[src/rtl/alu32_pkg.sv]
// Shared widths, FSM state encoding and helpers for the 32-bit shared-adder
// add/sub controller.
package alu32_pkg;

  localparam int WORD_W = 32;
  localparam int HALF_W = 16;

  typedef enum logic [1:0] {
    IDLE = 2'd0,
    LO   = 2'd1,
    HI   = 2'd2,
    RESP = 2'd3
  } add32_state_t;

  typedef logic req_id_t;

  // Two's-complement overflow: like-signed operands producing an opposite-signed sum.
  function automatic logic add_ovf(input logic a_msb, input logic b_msb, input logic s_msb);
    return (a_msb == b_msb) && (s_msb != a_msb);
  endfunction

endpackage

[src/rtl/add32_seq_arb_rr2.sv]
// Two-requester round-robin arbiter; the pointer names the requester favoured
// on a tie and moves to the loser on every accept.
module arb_rr2 (
  input  logic       clk,
  input  logic       n_rst,
  input  logic [1:0] req,
  input  logic       accept,
  output logic [1:0] grant
);

  logic ptr_r;

  // One-hot grant from the request vector and the priority pointer.
  always_comb begin
    case (req)
      2'b01:   grant = 2'b01;
      2'b10:   grant = 2'b10;
      2'b11:   grant = ptr_r ? 2'b10 : 2'b01;
      default: grant = 2'b00;
    endcase
  end

  // Priority pointer update on accept.
  always_ff @(posedge clk or negedge n_rst) begin
    if (!n_rst) begin
      ptr_r <= 1'b0;
    end else if (accept && (grant != 2'b00)) begin
      ptr_r <= grant[0];
    end else begin
      ptr_r <= ptr_r;
    end
  end

endmodule

[src/rtl/cla_adder16.sv]
// 16-bit carry-lookahead adder built from four 4-bit lookahead groups.
module cla_adder16 (
  input  logic [15:0] a,
  input  logic [15:0] b,
  input  logic        cin,
  output logic [15:0] sum,
  output logic        c16
);

  // Generate/propagate, per-group lookahead carries and the sum bits.
  always_comb begin
    logic [15:0] g_v;
    logic [15:0] p_v;
    logic [16:0] c_v;
    g_v = a & b;
    p_v = a ^ b;
    c_v = 17'd0;
    c_v[0] = cin;
    for (int k = 0; k < 4; k++) begin
      c_v[4*k+1] = g_v[4*k] | (p_v[4*k] & c_v[4*k]);
      c_v[4*k+2] = g_v[4*k+1] | (p_v[4*k+1] & g_v[4*k])
                 | (p_v[4*k+1] & p_v[4*k] & c_v[4*k]);
      c_v[4*k+3] = g_v[4*k+2] | (p_v[4*k+2] & g_v[4*k+1])
                 | (p_v[4*k+2] & p_v[4*k+1] & g_v[4*k])
                 | (p_v[4*k+2] & p_v[4*k+1] & p_v[4*k] & c_v[4*k]);
      c_v[4*k+4] = g_v[4*k+3] | (p_v[4*k+3] & g_v[4*k+2])
                 | (p_v[4*k+3] & p_v[4*k+2] & g_v[4*k+1])
                 | (p_v[4*k+3] & p_v[4*k+2] & p_v[4*k+1] & g_v[4*k])
                 | (p_v[4*k+3] & p_v[4*k+2] & p_v[4*k+1] & p_v[4*k] & c_v[4*k]);
    end
    sum = p_v ^ c_v[15:0];
    c16 = c_v[16];
  end

endmodule

[src/rtl/add32_seq_ctrl.sv]
// 32-bit add/sub controller time-sharing one cla_adder16 between two requesters.
// Optional signed-overflow output is compiled in with ADD32_OVF_EN.
module add32_seq_ctrl
  import alu32_pkg::*;
(
  input  logic              clk,
  input  logic              n_rst,
  input  logic [1:0]        req_valid,
  output logic [1:0]        req_ready,
  input  logic [1:0]        req_sub,
  input  logic [WORD_W-1:0] req_a0,
  input  logic [WORD_W-1:0] req_b0,
  input  logic [WORD_W-1:0] req_a1,
  input  logic [WORD_W-1:0] req_b1,
  output logic              rsp_valid,
  input  logic              rsp_ready,
  output logic              rsp_id,
  output logic [WORD_W-1:0] rsp_sum,
  output logic              rsp_cout
`ifdef ADD32_OVF_EN
  ,
  output logic              rsp_ovf
`endif
);

  add32_state_t       state_r, state_nxt_s;
  logic [1:0]         grant_s;
  logic               accept_s;
  req_id_t            win_id_s;
  logic [WORD_W-1:0]  a_r, b_r, sum_r;
  logic               cin_r, c16_r, cout_r, valid_r;
  req_id_t            id_r;
  logic [HALF_W-1:0]  add_a_s, add_b_s, add_sum_s;
  logic               add_cin_s, add_cout_s;

  assign accept_s = (state_r == IDLE) && (req_valid != 2'b00);
  assign win_id_s = grant_s[1];

  arb_rr2 u_arb (
    .clk    (clk),
    .n_rst  (n_rst),
    .req    (req_valid),
    .accept (accept_s),
    .grant  (grant_s)
  );

  cla_adder16 u_add (
    .a   (add_a_s),
    .b   (add_b_s),
    .cin (add_cin_s),
    .sum (add_sum_s),
    .c16 (add_cout_s)
  );

  // State register.
  always_ff @(posedge clk or negedge n_rst) begin
    if (!n_rst) begin
      state_r <= IDLE;
    end else begin
      state_r <= state_nxt_s;
    end
  end

  // Next-state logic.
  always_comb begin
    state_nxt_s = state_r;
    case (state_r)
      IDLE: begin
        if (accept_s) begin
          state_nxt_s = LO;
        end else begin
          state_nxt_s = IDLE;
        end
      end
      LO:   state_nxt_s = HI;
      HI:   state_nxt_s = RESP;
      RESP: begin
        if (rsp_ready) begin
          state_nxt_s = IDLE;
        end else begin
          state_nxt_s = RESP;
        end
      end
      default: state_nxt_s = IDLE;
    endcase
  end

  // Request accept and adder operand mux per state.
  always_comb begin
    req_ready = 2'b00;
    add_a_s   = a_r[HALF_W-1:0];
    add_b_s   = b_r[HALF_W-1:0];
    add_cin_s = cin_r;
    case (state_r)
      IDLE: req_ready = grant_s & {2{n_rst}};
      LO: begin
        add_a_s   = a_r[HALF_W-1:0];
        add_b_s   = b_r[HALF_W-1:0];
        add_cin_s = cin_r;
      end
      HI: begin
        add_a_s   = a_r[WORD_W-1:HALF_W];
        add_b_s   = b_r[WORD_W-1:HALF_W];
        add_cin_s = c16_r;
      end
      RESP:    req_ready = 2'b00;
      default: req_ready = 2'b00;
    endcase
  end

  // Operand capture, half-word result accumulation and response valid.
  always_ff @(posedge clk or negedge n_rst) begin
    if (!n_rst) begin
      a_r     <= {WORD_W{1'b0}};
      b_r     <= {WORD_W{1'b0}};
      cin_r   <= 1'b0;
      id_r    <= 1'b0;
      sum_r   <= {WORD_W{1'b0}};
      c16_r   <= 1'b0;
      cout_r  <= 1'b0;
      valid_r <= 1'b0;
    end else begin
      case (state_r)
        IDLE: begin
          if (accept_s) begin
            // Subtract is folded into an add: invert B here, +1 enters as C0 in LO.
            a_r   <= win_id_s ? req_a1 : req_a0;
            b_r   <= req_sub[win_id_s] ? ~(win_id_s ? req_b1 : req_b0)
                                       :  (win_id_s ? req_b1 : req_b0);
            cin_r <= req_sub[win_id_s];
            id_r  <= win_id_s;
          end
        end
        LO: begin
          sum_r[HALF_W-1:0] <= add_sum_s;
          c16_r             <= add_cout_s;
        end
        HI: begin
          sum_r[WORD_W-1:HALF_W] <= add_sum_s;
          cout_r                 <= add_cout_s;
          valid_r                <= 1'b1;
        end
        RESP: begin
          if (rsp_ready) begin
            valid_r <= 1'b0;
          end
        end
        default: valid_r <= 1'b0;
      endcase
    end
  end

`ifdef ADD32_OVF_EN
  logic ovf_r;

  // Signed overflow, taken from the adder MSB during the high half.
  always_ff @(posedge clk or negedge n_rst) begin
    if (!n_rst) begin
      ovf_r <= 1'b0;
    end else if (state_r == HI) begin
      ovf_r <= add_ovf(a_r[WORD_W-1], b_r[WORD_W-1], add_sum_s[HALF_W-1]);
    end else begin
      ovf_r <= ovf_r;
    end
  end

  assign rsp_ovf = ovf_r;
`endif

  assign rsp_valid = valid_r;
  assign rsp_id    = id_r;
  assign rsp_sum   = sum_r;
  assign rsp_cout  = cout_r;

endmodule

[config.mk]
export PLATFORM = asap7
export DESIGN_NAME = add32_seq_ctrl
export DESIGN_NICKNAME = d
export VERILOG_FILES = /design/src/rtl/alu32_pkg.sv /design/src/rtl/add32_seq_arb_rr2.sv /design/src/rtl/cla_adder16.sv /design/src/rtl/add32_seq_ctrl.sv
export SDC_FILE = /design/constraint.sdc
export NUM_CORES = 1
export LEC_CHECK = 0
export BUFFER_PORTS_ARGS = -buffer_cell BUFx2_ASAP7_75t_R
export CORE_ASPECT_RATIO = 0.9
export CORE_MARGIN = 2
export CORE_UTILIZATION = 32
export CORNER = BC
export DETAILED_ROUTE_END_ITERATION = 16
export PLACE_DENSITY = 0.56
export SLEW_MARGIN = 20
export SYNTH_ARGS = -nofsm -noshare
export SYNTH_HDL_FRONTEND = slang
export SYNTH_SLANG_ARGS = --single-unit
export TNS_END_PERCENT = 5
[constraint.sdc]
# times in ps, capacitances in fF
create_clock -name clk -period 650 [get_ports clk]
set_input_delay 32.5 -clock clk [delete_from_list [all_inputs] [get_ports clk]]
set_output_delay 32.5 -clock clk [all_outputs]
set_load 0.5 [all_outputs]
==> results of run 1 <==
## what timing repair did
item	CTS	global route
setup buffers	0	0
hold buffers	1	0
hold endpoints to repair	2	0
## worst min path at each step
stage	start	end	slack, ps
after floorplan	n_rst	a_r[0]	16
after global placement	rsp_sum[30]	rsp_sum[30]	47
after detailed placement	rsp_sum[30]	rsp_sum[30]	46
after CTS	req_a1[24]	a_r[24]	4
after global routing	req_a1[15]	a_r[15]	3
final	n_rst	a_r[11]	6
## flip-flops by register name, indices dropped and copies added, names as in the netlist
name and cells:
rsp_id 1, rsp_sum 32, state_r 2, b_r 32
a_r 32, cin_r 1, c16_r 1, rsp_cout 1
u_arb.ptr_r 1, rsp_valid 1
## area by class of cell
cell class / count / area, um2
fillers: 1632 / 194
multi-input cells: 532 / 57.2
flip-flops and latches: 104 / 39.4
repair buffers: 179 / 13.2
tie cells: 104 / 4.55
well taps: 124 / 3.62
inverters: 54 / 2.42
clock buffers: 11 / 1.17
clock inverters: 5 / 0.467
## per-layer routing
layer	track usage (%)	share of wire (%)	routed length (um)
M2	15.2	42	1130
M3	11.5	42	1120
M4	2.47	8.4	224
M5	2.78	6.9	184
M6	0	0	0
M7	0	0	0
## power by group
group	switching, W	internal, W	leakage (nW)
combinational	0.000617	0.000696	51.5
clock	0.0000861	0.0000479	1.24
sequential	0.000119	0.000426	12.5
total	0.000822	0.00117	65.2
## layout by cell type, fill, tap and decap left out, types with 4 or more instances in the layout
master       instances
OA211x2              8
AND2x2              53
NOR2x1              31
NAND2x1             58
OR3x1               11
OA22x2              29
AOI211x1             4
AO21x1             106
FAx1                 7
AND3x1              38
XNOR2x2             19
XOR2x2              39
OR2x2               10
BUFx3                7
INVx1               52
TIEHIx1            104
OR4x1                5
OA21x2              57
MAJx2                7
AND4x1               4
DFFASRHQNx1        104
AOI21x1             16
BUFx4                9
OAI21x1              9
BUFx2              173
## critical path, cell delays in order, from the launching register on
cell and delay, ps:
DFFASRHQNx1 51, INVx3 32, NAND2x1 86, AOI21x1 22
FAx1 34, INVx1 10, AO32x1 23, AOI21x1 17
OR5x1 28, NAND2x1 11, FAx1 21, INVx1 15
FAx1 49, NAND2x1 18, OA21x2 17
## cells by family after synthesis
kind of cell	after synthesis	synth area share (%)
XOR/XNOR	60	9.32
adder cells (fa/ha/maj)	14	2.27
AO/OA/AOI/OAI	244	25.3
flip-flops	104	38.1
buffers and inverters	109	6.68
other	1	0.0422
AND/OR/NAND/NOR	214	18.4
## metrics by stage
| stage | util [%] | total power, W | hold WS [ps] | area, um2 | worst slack, ps |
|---|---|---|---|---|---|
| after global routing | 38.6 | 0.00207 | 2.60 | 122 | 176 |
| after CTS | 38.6 | 0.00200 | 4.00 | 122 | 197 |
| after floorplan | - | 0.00170 | 15.6 | 108 | 198 |
| final | 38.6 | 0.00199 | 5.75 | 122 | 197 |
| after global placement | 38.0 | 0.00187 | 47.4 | 120 | 209 |
| after detailed placement | 38.0 | 0.00187 | 46.4 | 120 | 203 |
==> impl_results.md, run 1 <==
* Outcome: complete, no violations
* Largest clock skew in the final design at 4.63 ps
* Inserted Clock Buffers at 9
* Arr. time, crit path at 491 ps
* Row count at 62
* DRT iter0 DRCs at 172
* Relative slew slack at 24.3%
* Via count of the first global-routing pass at 6,812
* Effective utilization at floorplan at 32.7%
* Cells after synthesis at 746
* Horizontal die dimension at 23.0 um
* Full die area at 484 um2
* Count of port buffers added during placement at 171
* Kind of end point of the critical path: register
* R2R cell count at 14
* Leading post-synthesis cells by instance count: 106 x AO21x1, 104 x DFFASRHQNx1, 58 x NAND2x1
* YS warnings at 1
* Placed wire-length estimate after detailed placement at 2070 um
* Total number of nets in the final design at 1,126
* Buffer type at the clock tree root: BUFx4
* Primary flip-flop cell chosen by synthesis mapping: DFFASRHQNx1
* Fmax achieved at 2.21 GHz
* Proportion of register bits with asynchronous set or reset after synthesis at 100%
* Number of storage elements in the synthesis netlist at 104
* Number of instances resized during post-cts repair at 0
* Routed Antenna Nets at 0
* Number of placed cells counting well taps at 1,096
* Leading cell types by total area after synthesis: DFFASRHQNx1 38%, AO21x1 9.0%, XOR2x2 6.0%
* Capturing instance or port of the critical path: rsp_sum[9]
* Critical register-to-register path endpoint: rsp_sum[9]
* Final sum of negative setup slack at 0 ps
* Final period utilization at 69.7%
* Cell Area, Synth at 104 um2
* Worst Hold Class: in -> async
* Number of top-level pins at 172
* Bufs on Longest Clock Path at 2
* Total of endpoints with negative setup slack in the final report at 0
* Wire length of the first global-routing pass at 3950 um
* Ant. Diodes at 0
* Total number of clock tree sinks at 104
* Area overhead of the layout relative to synthesis at 17.8%
* Critical path type: reg -> reg
* Power per unit of standard cell area at 16,300 mW/mm2
* Largest voltage drop on the vdd net at 3.74 mV
* Fraction of layout cells with a size suffix above 1 at 43.2%
* Cell type contributing the most total cell area after synthesis: DFFASRHQNx1
* Remaining Overflow, GRT at 0
* Non-filler instance count after layout at 1,113
* Standby leakage power at 65.2 nW
* Area share of the largest cell type after synthesis at 38.1%
* Max-capacitance violation count at 0
* Later-pin clock latency in the skew report at 52 ps
* Area inside the core boundary at 316 um2
* Origin of the critical flop-to-flop path: state_r[1]
* Critical path peak fanout at 39
* Minimum setup slack among reg-to-reg paths at 197 ps
* Number of failing hold endpoints at the final stage at 0
* Startpoint types: register
* TritonCTS clock tree: done
* Most common cell in the netlist: AO21x1
* Final routed wire length divided by cell count at 2.39 um
* DRC Markers at 0
* Total routing usage reported by global routing at 6.48%
* Maximum number of pins on one net before global-route repair at 66
* H-tree depth at 3
* Average instance area after synthesis at 0.139 um2
* Clock slew at the register clock pins of the worst setup and hold paths at 24 ps
* Required time of the critical path at 688 ps
* RePlAce Congestion at 0.562
* Vias at 7,474
* Shortest period the worst path allows at 453 ps
* Unrepaired setup endpoints after global routing: false
* Source of the critical timing path: state_r[1]
* Via density per instance at 6.72
* Detailed-route wire length at 2660 um
* Transition at the pin with the smallest max-transition slack at 242 ps
* Synth unique cells at 40
* Max Slew Vio Count at 0
* Die Height at 21.1 um
* Share of synthesized area occupied by flip-flops and latches at 38.1%
* Count of TritonRoute iterations in the first routing pass at 4
(Power assumes the default switching activity.)
==> run 2, diff against run 1 <==
Settings changed: ABC_AREA from default to 1.
Clock period 650 ps to 474 ps, I/O delays scaled along.
==> run 2 against run 1 <==
  * Register-to-register slack lost 120 ps
  * Sequential share of layout area decreased by 1.0 points
  * Setup slack got worse by 120 ps
  * Non-clock buffer count is 38 higher
  * Die area about the same
  * Final area is 3.2% higher
  * Count of clock-buffer cells in the layout decreased by 1
  * Synthesized cell count up 6.4%
  * Global-route usage fell by 0.090 points
  * Largest cell class unchanged
==> impl_results.md, run 2 <==
* Count of TritonRoute iterations in the first routing pass at 4 (unchanged)
* Unrepaired setup endpoints after global routing: false
* Total area of sequential cells at 39.4 um2 (unchanged)
* Critical path peak fanout at 26 (-33%)
* Die Height at 21.1 um (about the same)
* Final setup slack of the worst path at 79.0 ps (-118 ps)
* Most repeated library cell on the critical path: NOR2x1
* RePlAce Congestion at 0.560 (-0.25%)
* Wire length of the first global-routing pass at 3910 um (-0.96%)
* Number of instances resized during post-cts repair at 0 (unchanged)
* Via density per instance at 6.31 (-6.1%)
* Effective utilization at floorplan at 32.7% (about the same)
* DRT iter0 DRCs at 209 (+22%)
* Number of failing hold endpoints at the final stage at 0 (unchanged)
* Area after detailed placement at 121 um2 (+0.53%)
* H-tree depth at 3 (unchanged)
* Area of combinational cells with multiple inputs at 56.4 um2 (-1.4%)
* Total number of nets in the final design at 1,214 (+7.8%)
* Detailed-route wire length at 2590 um (-2.6%)
* Quantity of hold-fixing buffers added after cts at 36 (+35)
* CP max stage delay at 56 ps (-29 ps)
* Area inside the core boundary at 316 um2 (unchanged)
* Total routing usage reported by global routing at 6.39% (-0.090 points)
* Outcome: complete, no violations
* Vias at 7,576 (+1.4%)
* Largest clock skew in the final design at 5.31 ps (+0.675 ps)
* Number of storage elements in the synthesis netlist at 104 (unchanged)
* Total number of clock tree sinks at 104 (unchanged)
* Final sum of negative setup slack at 0 ps (unchanged)
* Fraction of layout cells with a size suffix above 1 at 29.0% (-14 points)
* Critical path type: reg -> reg
* Worst-case hold slack at 3.04 ps (-2.71 ps)
* Ant. Diodes at 0 (unchanged)
* TritonCTS clock tree: done
* Cell Area, Synth at 104 um2 (about the same)
* Kind of end point of the critical path: register
* Cells after synthesis at 794 (+6.4%)
* Final instance area at 126 um2 (+3.2%)
* DRC Markers at 0 (unchanged)
* Arr. time, crit path at 433 ps (-58 ps)
* Buffer type at the clock tree root: BUFx4
* Shortest period the worst path allows at 395 ps (-58.1 ps)
* Count of port buffers added during placement at 171 (unchanged)
* Leading cell type in the layout, fill and taps excluded: BUFx2
* Synth unique cells at 28 (-30%)
* Leading cell types in the layout, fill and taps excluded: 208 x BUFx2, 179 x AO21x1, 121 x NOR2x1
* Maximum number of pins on one net before global-route repair at 130 (+97%)
* Transition at the pin with the smallest max-transition slack at 253 ps (+10.9 ps)
* Final routed wire length divided by cell count at 2.16 um (-9.7%)
* Fmax achieved at 2.53 GHz (+15%)
* Horizontal die dimension at 23.0 um (about the same)
* Worst Hold Class: in -> reg
* Average instance area after synthesis at 0.130 um2 (-6.1%)
* Share of synthesized area occupied by flip-flops and latches at 38.1% (about the same)
* Via count of the first global-routing pass at 6,972 (+2.3%)
* Leading post-synthesis cells by instance count: 179 x AO21x1, 121 x NOR2x1, 104 x DFFASRHQNx1
* Max Slew Vio Count at 0 (unchanged)
* Final period utilization at 83.3% (+14 points)
* Startpoint types: register
* Most common cell in the netlist: AO21x1
* Routed Antenna Nets at 0 (unchanged)
* Leading cell types by total area after synthesis: DFFASRHQNx1 38%, AO21x1 15%, NOR2x1 10%
* Filler cell count at 1,670 (+2.3%)
* Worst-case setup slack after placement at 83.0 ps (-120 ps)
* Cells traversed along the worst timing path: INVx5 > NAND2x2 > BUFx3 > NAND2x1 > OAI21x1 > NOR2x1 > INVx1 > OAI21x1 > NOR2x1 > NAND2x1 > FAx1 > INVx1 > FAx1 > NOR2x1 > AO21x1
* Later-pin clock latency in the skew report at 53 ps (about the same)
* Number of top-level pins at 172 (unchanged)
* Clock slew at the register clock pins of the worst setup and hold paths at 27 ps (+3 ps)
* Setup Buffers After CTS at 0 (unchanged)
* Full die area at 484 um2 (about the same)
* Total of endpoints with negative setup slack in the final report at 0 (unchanged)
* Relative slew slack at 20.9% (-3.4 points)
* Cell type contributing the most total cell area after synthesis: DFFASRHQNx1
* Placed wire-length estimate after detailed placement at 2040 um (-1.3%)
* Bufs on Longest Clock Path at 2 (unchanged)
* Row count at 62 (unchanged)
* Inserted Clock Buffers at 9 (unchanged)
* Area share of the largest cell type after synthesis at 38.1% (about the same)
* YS warnings at 1 (unchanged)
* Area overhead of the layout relative to synthesis at 21.6%
* Max-capacitance violation count at 0 (unchanged)
* Remaining Overflow, GRT at 0 (unchanged)
* Library cell contributing the largest single delay on the critical path: FAx1
* Primary flip-flop cell chosen by synthesis mapping: DFFASRHQNx1
* Required time of the critical path at 512 ps (-176 ps)
* Proportion of register bits with asynchronous set or reset after synthesis at 100% (unchanged)
## run 2: kinds of logic after synthesis
| logic type | Yosys count | share of synthesized area, % |
|---|---|---|
| other | 1 | 0.0422 |
| DFF | 104 | 38.1 |
| AOI/OAI and AO/OA | 234 | 21.3 |
| and+or+nand+nor | 263 | 23.3 |
| xor gates and xnor gates | 54 | 8.36 |
| buffers and inverters | 131 | 7.49 |
| adders and majority gates | 7 | 1.38 |
## run 2: through the flow
stage / instances / utilization (%)
final: 1201 / 39.8
after detailed placement: 1149 / 38.2
after global routing: 1201 / 39.8
after floorplan: 897 / -
after global placement: 1149 / 38.2
after CTS: 1201 / 39.8
## run 2: final timing paths
path | cells after the start | endpoint | from | slack, ps
max in group asynchronous | 3 | a_r[18] | n_rst | 388
hold / removal | 4 | a_r[26] | req_a1[26] | 3
min in group asynchronous | 3 | u_arb.ptr_r | n_rst | 5
setup reg to reg | 15 | rsp_sum[9] | state_r[1] | 79
hold reg to reg | 1 | rsp_id | rsp_id | 42
setup / recovery | 15 | rsp_sum[9] | state_r[1] | 79
## run 2: worst max-delay path, delay by kind of cell, from the launching register on
family / cells / cell delay (ps)
fa+ha+maj: 2 / 71
compound gates: 3 / 42
simple gates: 6 / 113
flops: 1 / 55
buf+inv: 4 / 87
## run 2: cell type report
cell class	count	area share, %
Tie cell	104	3.61
Sequential cell	104	31.3
Clock buffer	10	0.788
Tap cell	124	2.87
Inverter	78	2.78
Clock inverter	6	1.05
Multi-Input combinational cell	558	44.8
Timing Repair Buffer	217	12.8
## run 2: metal layers
metal  part of all wire [%]  global-route usage [%]  wire [um]
M2                       43                    15.1       1120
M3                       42                    11.2       1090
M4                      8.7                    2.77        225
M5                      6.0                    2.40        155
M6                        0                       0          0
M7                        0                       0          0
Power of run 2 is left out: the tool's default activity adds up to more than one toggle a clock period on the data nets, which glitch-free logic cannot reach.
